[src/rtl/psum_ofifo_if.sv]
// Handshake bundle between the MAC columns / consumer and psum_ofifo.
// Column c occupies bits [(c+1)*bw_psum-1 : c*bw_psum] of in and out.
interface psum_ofifo_if #(
   parameter int col     = 8,
   parameter int bw_psum = 20
);
   logic [col*bw_psum-1:0] in;
   logic [col-1:0]         wr;
   logic                   rd;
   logic [col*bw_psum-1:0] out;
   logic                   out_vld;
   logic                   o_valid;
   logic                   o_full;
   logic                   overflow;

   modport master (
      output in, wr, rd,
      input  out, out_vld, o_valid, o_full, overflow
   );

   modport slave (
      input  in, wr, rd,
      output out, out_vld, o_valid, o_full, overflow
   );
endinterface

[src/rtl/psum_ofifo.sv]
// Per-column partial-sum FIFOs with a shared read pointer; a row pops only
// once every column holds at least one entry.
module psum_ofifo #(
   parameter int col     = 8,
   parameter int bw_psum = 20,
   parameter int depth   = 8
) (
   input  logic          clk,
   input  logic          reset,
   psum_ofifo_if.slave   bus
);
   localparam int aw = $clog2(depth);
   localparam int pw = aw + 1;

   logic [pw-1:0]          wr_ptr_q [col];
   logic [pw-1:0]          wr_ptr_d [col];
   logic [pw-1:0]          rd_ptr_q, rd_ptr_d;
   logic [col*bw_psum-1:0] out_q, out_d;
   logic                   out_vld_q, out_vld_d;
   logic                   overflow_q, overflow_d;
   logic [bw_psum-1:0]     mem_q [col][depth];

   logic [col-1:0]         empty;
   logic [col-1:0]         full;
   logic [col-1:0]         wr_acc;
   logic [col*bw_psum-1:0] head;
   logic                   pop;

   assign pop = bus.rd & bus.o_valid;

   generate
      for (genvar gi = 0; gi < col; gi++) begin : g_col
         logic [pw-1:0] count;

         assign count      = wr_ptr_q[gi] - rd_ptr_q;
         assign empty[gi]  = (count == '0);
         assign full[gi]   = (count == pw'(depth));
         // A full column still accepts a write when the same edge frees a slot.
         assign wr_acc[gi] = bus.wr[gi] & (~full[gi] | pop);
         assign head[gi*bw_psum +: bw_psum] = mem_q[gi][rd_ptr_q[aw-1:0]];

         always_comb begin
            wr_ptr_d[gi] = wr_acc[gi] ? wr_ptr_q[gi] + pw'(1) : wr_ptr_q[gi];
         end

         always_ff @(posedge clk) begin
            if (!reset) begin
               wr_ptr_q[gi] <= '0;
            end else begin
               wr_ptr_q[gi] <= wr_ptr_d[gi];
            end
         end

         // Storage is never reset; the cleared pointers make stale data unreachable.
         always_ff @(posedge clk) begin
            if (reset && wr_acc[gi]) begin
               mem_q[gi][wr_ptr_q[gi][aw-1:0]] <= bus.in[gi*bw_psum +: bw_psum];
            end
         end
      end
   endgenerate

   always_comb begin
      rd_ptr_d   = pop ? rd_ptr_q + pw'(1) : rd_ptr_q;
      out_d      = pop ? head : out_q;
      out_vld_d  = pop;
      overflow_d = overflow_q | (|(bus.wr & full & ~{col{pop}}));
   end

   always_ff @(posedge clk) begin
      if (!reset) begin
         rd_ptr_q   <= '0;
         out_q      <= '0;
         out_vld_q  <= 1'b0;
         overflow_q <= 1'b0;
      end else begin
         rd_ptr_q   <= rd_ptr_d;
         out_q      <= out_d;
         out_vld_q  <= out_vld_d;
         overflow_q <= overflow_d;
      end
   end

   assign bus.out      = out_q;
   assign bus.out_vld  = out_vld_q;
   assign bus.o_valid  = &(~empty);
   assign bus.o_full   = |full;
   assign bus.overflow = overflow_q;
endmodule
[src/flat_wrapper.sv]
// flat-port wrapper written by rule: the top's interface ports become plain ports
module psum_ofifo_flat 
#(
   parameter int col     = 8,
   parameter int bw_psum = 20,
   parameter int depth   = 8
)
  (clk, reset, bus_in, bus_wr, bus_rd, bus_out, bus_out_vld, bus_o_valid, bus_o_full, bus_overflow);
  psum_ofifo_if #(.col(col), .bw_psum(bw_psum)) bus_i ();
  input  logic clk;
  input  logic reset;
  input wire logic [$bits(bus_i.in)-1:0] bus_in;
  input wire logic [$bits(bus_i.wr)-1:0] bus_wr;
  input wire logic [$bits(bus_i.rd)-1:0] bus_rd;
  output wire logic [$bits(bus_i.out)-1:0] bus_out;
  output wire logic [$bits(bus_i.out_vld)-1:0] bus_out_vld;
  output wire logic [$bits(bus_i.o_valid)-1:0] bus_o_valid;
  output wire logic [$bits(bus_i.o_full)-1:0] bus_o_full;
  output wire logic [$bits(bus_i.overflow)-1:0] bus_overflow;
  assign bus_i.in = bus_in;
  assign bus_i.wr = bus_wr;
  assign bus_i.rd = bus_rd;
  assign bus_out = bus_i.out;
  assign bus_out_vld = bus_i.out_vld;
  assign bus_o_valid = bus_i.o_valid;
  assign bus_o_full = bus_i.o_full;
  assign bus_overflow = bus_i.overflow;
  psum_ofifo #(.col(col), .bw_psum(bw_psum), .depth(depth)) u_core (.clk(clk), .reset(reset), .bus(bus_i));
endmodule
[config.mk]
export PLATFORM = asap7
export DESIGN_NAME = psum_ofifo_flat
export DESIGN_NICKNAME = d
export VERILOG_FILES = /design/src/rtl/psum_ofifo_if.sv /design/src/rtl/psum_ofifo.sv /design/src/flat_wrapper.sv
export SDC_FILE = /design/constraint.sdc
export NUM_CORES = 2
export LEC_CHECK = 0
export ABC_AREA = 1
export BUFFER_PORTS_ARGS = -buffer_cell BUFx4_ASAP7_75t_R
export CORE_AREA = 1 1 52.3 52.5
export CORNER = TC
export CTS_BUF_LIST = BUFx4_ASAP7_75t_R
export CTS_CLUSTER_DIAMETER = 25
export DETAILED_ROUTE_END_ITERATION = 6
export DIE_AREA = 0 0 53.3 53.5
export PLACE_DENSITY = 0.66
export SYNTH_ARGS = -nofsm -noshare
export SYNTH_HDL_FRONTEND = slang
export SYNTH_SLANG_ARGS = --single-unit
[constraint.sdc]
# times in ps, capacitances in fF
create_clock -name clk -period 403 [get_ports clk]
set_input_delay 20.15 -clock clk [delete_from_list [all_inputs] [get_ports clk]]
set_output_delay 20.15 -clock clk [all_outputs]
set_load 5 [all_outputs]
* Word level (Yosys, flattened, before mapping)
Memory sizes are Yosys's and may differ from the RTL's.
Index checks and enable logic that the tools add are counted.
** Word-level totals
- Logic and storage cells :: 196
- Memory bits (writable) :: 1312
- Memories :: 2
- Flip-flop bits (word level) :: 166
- Output and inout bits :: 164
** Memories
- u_core.mem_q :: words 8, bits a word 160, rd ports 8, clocked after memory_dff 0, wr ports 8, RTL line psum_ofifo.sv:21 : logic [bw_psum-1:0] mem_q [col][depth];
- u_core.wr_ptr_q :: words 8, bits a word 4, rd ports 8, clocked after memory_dff 0, wr ports 8, RTL line psum_ofifo.sv:15 : logic [pw-1:0] wr_ptr_q [col];
** Operators by class
- Order comparisons :: 17
- Add/sub/neg operators :: 17
- Bitwise logic cells :: 47
- Reduce and logical (&&, ||, !) cells :: 27
- Equality and inequality tests :: 8
- Muxes and demuxes :: 74
** Operators with widths (number)
- 2-to-1 mux 160 bit :: 8
- binary-select mux 20 bit (select 3 bit) :: 8
- demux 20 bit (select 3 bit) :: 8
- 2-to-1 mux 20 bit :: 24
- 2-to-1 mux 4 bit :: 16
- adder 4 x 1 -> 4 bit (second input constant) :: 9
- >= comparator 4 bit (second input constant) :: 9
- inverter 3 -> 4 bit :: 9
- == test 4 bit (second input constant) :: 8
- logical NOT 4 bit :: 8
- less-than comparator 4 x 1 -> 1 bit (second input constant) :: 8
- subtractor 4 bit :: 8
- bitwise OR 1 bit :: 17
- bitwise AND 8 bit :: 2
- logical AND 1 bit :: 16
- inverter 8 bit :: 2
- OR reduction 8 bit :: 2
- 2-to-1 mux 1 bit :: 10
- bitwise AND 1 bit :: 9
- inverter 1 bit :: 8
- AND reduction 8 bit :: 1

* Depth between registers and ports, before layout
- Depth after elaboration :: 10
- Mapped depth :: 18
- Gate-level depth less buffers :: 15

* Worst setup path before layout
Ideal clock, no wire load.
- Path kind :: register -> register
- From :: register u_core.rd_ptr_q[0]
- To :: memory u_core.mem_q[1][260] (netlist bit)
- Cell stages (with the launch flop) :: 19
- Setup slack :: -32.7 ps
- Library setup time :: 21.5 ps
- Buffers on the path :: 3
- Arrival :: 414.1 ps
- Cells stage by stage :: DFFHQNx1 > INVx3 > BUFx4f > NOR2x1 > INVx1 > NAND2x1 > NOR3x1 > INVx1 > AOI21x1 > NOR2x1 > NAND2x1 > NOR2x1 > BUFx6f > AOI21x1 > NOR2x2 > NAND2x2 > BUFx12f > NAND2x2 > OAI21x1
** RTL lines
- from (decl) :: RTL line psum_ofifo.sv:17 : logic [pw-1:0] rd_ptr_q, rd_ptr_d;
- from (signal assigned) :: RTL line psum_ofifo.sv:77 : rd_ptr_q <= rd_ptr_d;
- to (decl) :: RTL line psum_ofifo.sv:21

* Worst setup path after layout
- From :: register u_core.rd_ptr_q[0]
- To :: output port bus_o_full
** Between the ends
- Cells in the longest elaborated chain, start to end :: 3
** Ends and longest elaborated chain
- subtractor 4 bit :: RTL line psum_ofifo.sv:35 : assign count = wr_ptr_q[gi] - rd_ptr_q;
- == test 4 bit :: RTL line psum_ofifo.sv:37 : assign full[gi] = (count == pw'(depth));
- OR reduction 8 bit * :: RTL line psum_ofifo.sv:87 : assign bus.o_full = |full;
- to (decl) :: RTL line flat_wrapper.sv:18 : output wire logic [$bits(bus_i.o_full)-1:0] bus_o_full;
Mark *: on every way between the ends. The rest lies on a longest branch, timed or not.

==> results.toml <==
[route]
route.m3.wl_mm = 15.51
wl_m2_mm = 11.31
drc = 0
drt-total-wl_mm = 30.75
via_per_inst = 7.542
vias = 88482
drt-initial-drc-count = 1429
first_pass_iters = 6
routedWlPerCell_um = 2.621
dr_wl_m4_mm = 3.210
antenna_left = 0

[power]
report.power.total_uw = 12580
seqPwrFrac = 0.462
power.switching_uw = 3725
max-vdd-ir-drop_uv = 2897
internal-power_uw = 8859
switching_share = 0.2960
cellPowerDensity_nw_per_um2 = 8820
comb_power_share = 0.257
p_leak_uw = 1.402
pwr-share-clk = 0.281

[floorplan]
fp.coreArea_um2 = 2629
die-width_um = 53.30
die_h_um = 53.50
start_util = 0.4486
std_cell_rows = 190
num_io_pins = 335
die_area_um2 = 2852

[clock_network]
tritoncts = "done"
clk_pin_slew_ps = 17
cts-root-buf = "BUFx4"
clk_path_buf_depth = 4
htree_levels = 5
clock_latency_ps = 154
numCtsBuffers = 283
clock_sinks = 1478

[yosys]
ys_top_cells_by_area = "DFFHQNx1 37%, NOR3x1 10%, AOI21x1 7.9%"
syn_nets = 9492
ys_async_sr_fraction = 0
ys_warn_count = 1
seq_area_frac_synth = 0.3654
avgSynthCellArea_um2 = 0.1265
synth-seq-cells = 1478
synth.largest_area_cell = "DFFHQNx1"
ys.flop_type = "DFFHQNx1"
synth_cell_types = 36
syn-cell-area_um2 = 1179
yosys.area.top_type_share = 0.3654
synth_cells = 9321

[global_routing]
grt_max_degree = 121
gr-total-overflow = 0
grt_pass1_wl_mm = 45.67
grt_pass1_vias = 81877
grt_usage = 0.1254

[sta]
drv_slew = 100
setup_viol = 1480
fmax_ghz = 1.960
tightest_slew_ps = 352.9
finalHoldViolCount = 0
min_period_over_period = 1.266
rsz0062_at_grt = "true"
setup_slack_ps = -107.2
setup_tns_ps = -127669
relSlewSlack = -0.1027
skew_ps = 16.16
min_period_ps = 510.2
fin_hold_ws_ps = 22.40

[cells_and_area]
diodes = 0
layout_common_cells = "1703 x INVx1, 1475 x DFFHQNx1, 1149 x BUFx2, 826 x NOR2x1, 797 x AOI21x1"
layout.nets = 11161
drive_gt1_frac = 0.3727
syn2layout_area_growth_pct = 20.97
fill_cells = 12615
utilization = 0.5427
layout_commonest_cell = "INVx1"

[place]
hpwl_mm = 18.38
place_congestion = 0.5638
io_buffers = 334
pre_cts_slack_ps = -78.64

[worst_setup_path]
r2r_cells = 21
cp-end-kind = "output port"
crit_required_ps = 383
startpoint_type = "flip-flop"
crit_type = "flip-flop to output port"
cp.arrival_ps = 490
crit_fanout = 3

[hold_path]
worstHoldPathType = "primary input to flip-flop"
min_path_cells = 9

[outcome]
violations = "slew limit, setup timing"
status = "finished with violations"

[flow_run]
cap_violations = 0
-- worst max-delay path, cell delays in order (launching register included) --
cell      delay (ps)
DFFHQNx3          79
BUFx6f            27
BUFx3             21
AOI22x1           19
NAND3x2           22
INVx2             11
AND3x1            21
BUFx3             21
BUFx6f            17
OR4x1             32
OR5x1             43
BUFx6f            24
-- metal layers --
metal	part of all wire	global-route usage
M2	0.37	0.2902
M3	0.50	0.2683
M4	0.10	0.02733
M5	0.023	0.02082
M6	0.00016	0
M7	0	0
-- power by group through the flow --
| stage | clock network (uW) | logic (uW) | registers [uW] |
|---|---|---|---|
| detailed placement | 0 | 2890 | 5980 |
| global route | 3720 | 3400 | 5850 |
| finish | 3530 | 3230 | 5820 |
| global placement | 0 | 2840 | 5980 |
| floorplan | 0 | 2560 | 5960 |
| CTS | 3540 | 3170 | 5820 |
-- cells by family (layout without fill, tap and decap cells) --
group | after synthesis | count (layout) | share of synthesized area
flops | 1478 | 1478 | 0.3654
xor+xnor | 21 | 21 | 0.002856
compound gates | 2688 | 2688 | 0.2656
simple gates | 2515 | 2516 | 0.2415
buf+inv | 2619 | 4457 | 0.1247
-- stage by stage --
step,area [um^2],std cells
6_report,1427,11732
4_1_cts,1403,11640
3_5_place_dp,1241,9887
3_3_place_gp,1241,9887
2_1_floorplan,1197,9321
5_1_grt,1427,11732
-- path summary, 6_finish.rpt --
path                                        start                             end  slack, ps
hold reg to reg    u_core.bus.overflow$_SDFF_PN0_  u_core.bus.overflow$_SDFF_PN0_         56
setup / recovery  u_core.rd_ptr_q[0]$_SDFFE_PN0P_                      bus_o_full       -107
hold / removal                         bus_in[66]  u_core.mem_q[1][246]$_DFFE_PP_         22
setup reg to reg  u_core.rd_ptr_q[2]$_SDFFE_PN0P_  u_core.mem_q[0][316]$_DFFE_PP_       -105
-- cell usage after synthesis (all sizes together) (11+ instances only) --
| cell | instances |
|---|---|
| AND2 | 31 |
| AND3 | 216 |
| AO21 | 181 |
| AO221 | 320 |
| AOI21 | 797 |
| AOI22 | 13 |
| BUF | 903 |
| DFFHQN | 1478 |
| INV | 1716 |
| NAND2 | 622 |
| NAND3 | 16 |
| NOR2 | 842 |
| NOR3 | 772 |
| OA21 | 664 |
| OA22 | 160 |
| OAI21 | 546 |
| XOR2 | 11 |
-- state kept, by name (all words and copies together), names as in the netlist --
register	cells
u_core.bus.out	160
u_core.bus.out_vld	1
u_core.bus.overflow	1
u_core.mem_q	1280
u_core.rd_ptr_q	4
u_core.wr_ptr_q	32
-- area by class of cell --
type	count	area [um^2]	area share
clock buffers	417	42.56	0.02983
well taps	572	16.68	0.01169
multi-input cells	5225	627.6	0.4399
inverters	1716	75.52	0.05293
clock inverters	38	2.566	0.001799
flip-flops and latches	1478	431.1	0.3021
repair inverters	1	0.08748	0.00006131
repair buffers	2285	230.7	0.1617
-- timing repair --
item | CTS | global route
pin swaps | 72 | 152
setup endpoints to repair | 1477 | 1480
resized for setup | 315 | 227
setup buffers | 96 | 71
hold buffers | 1145 | 0
gates cloned | 59 | 30
endpoints found under the hold margin | 1478 | 0
Power figures use the tool's default switching activity.
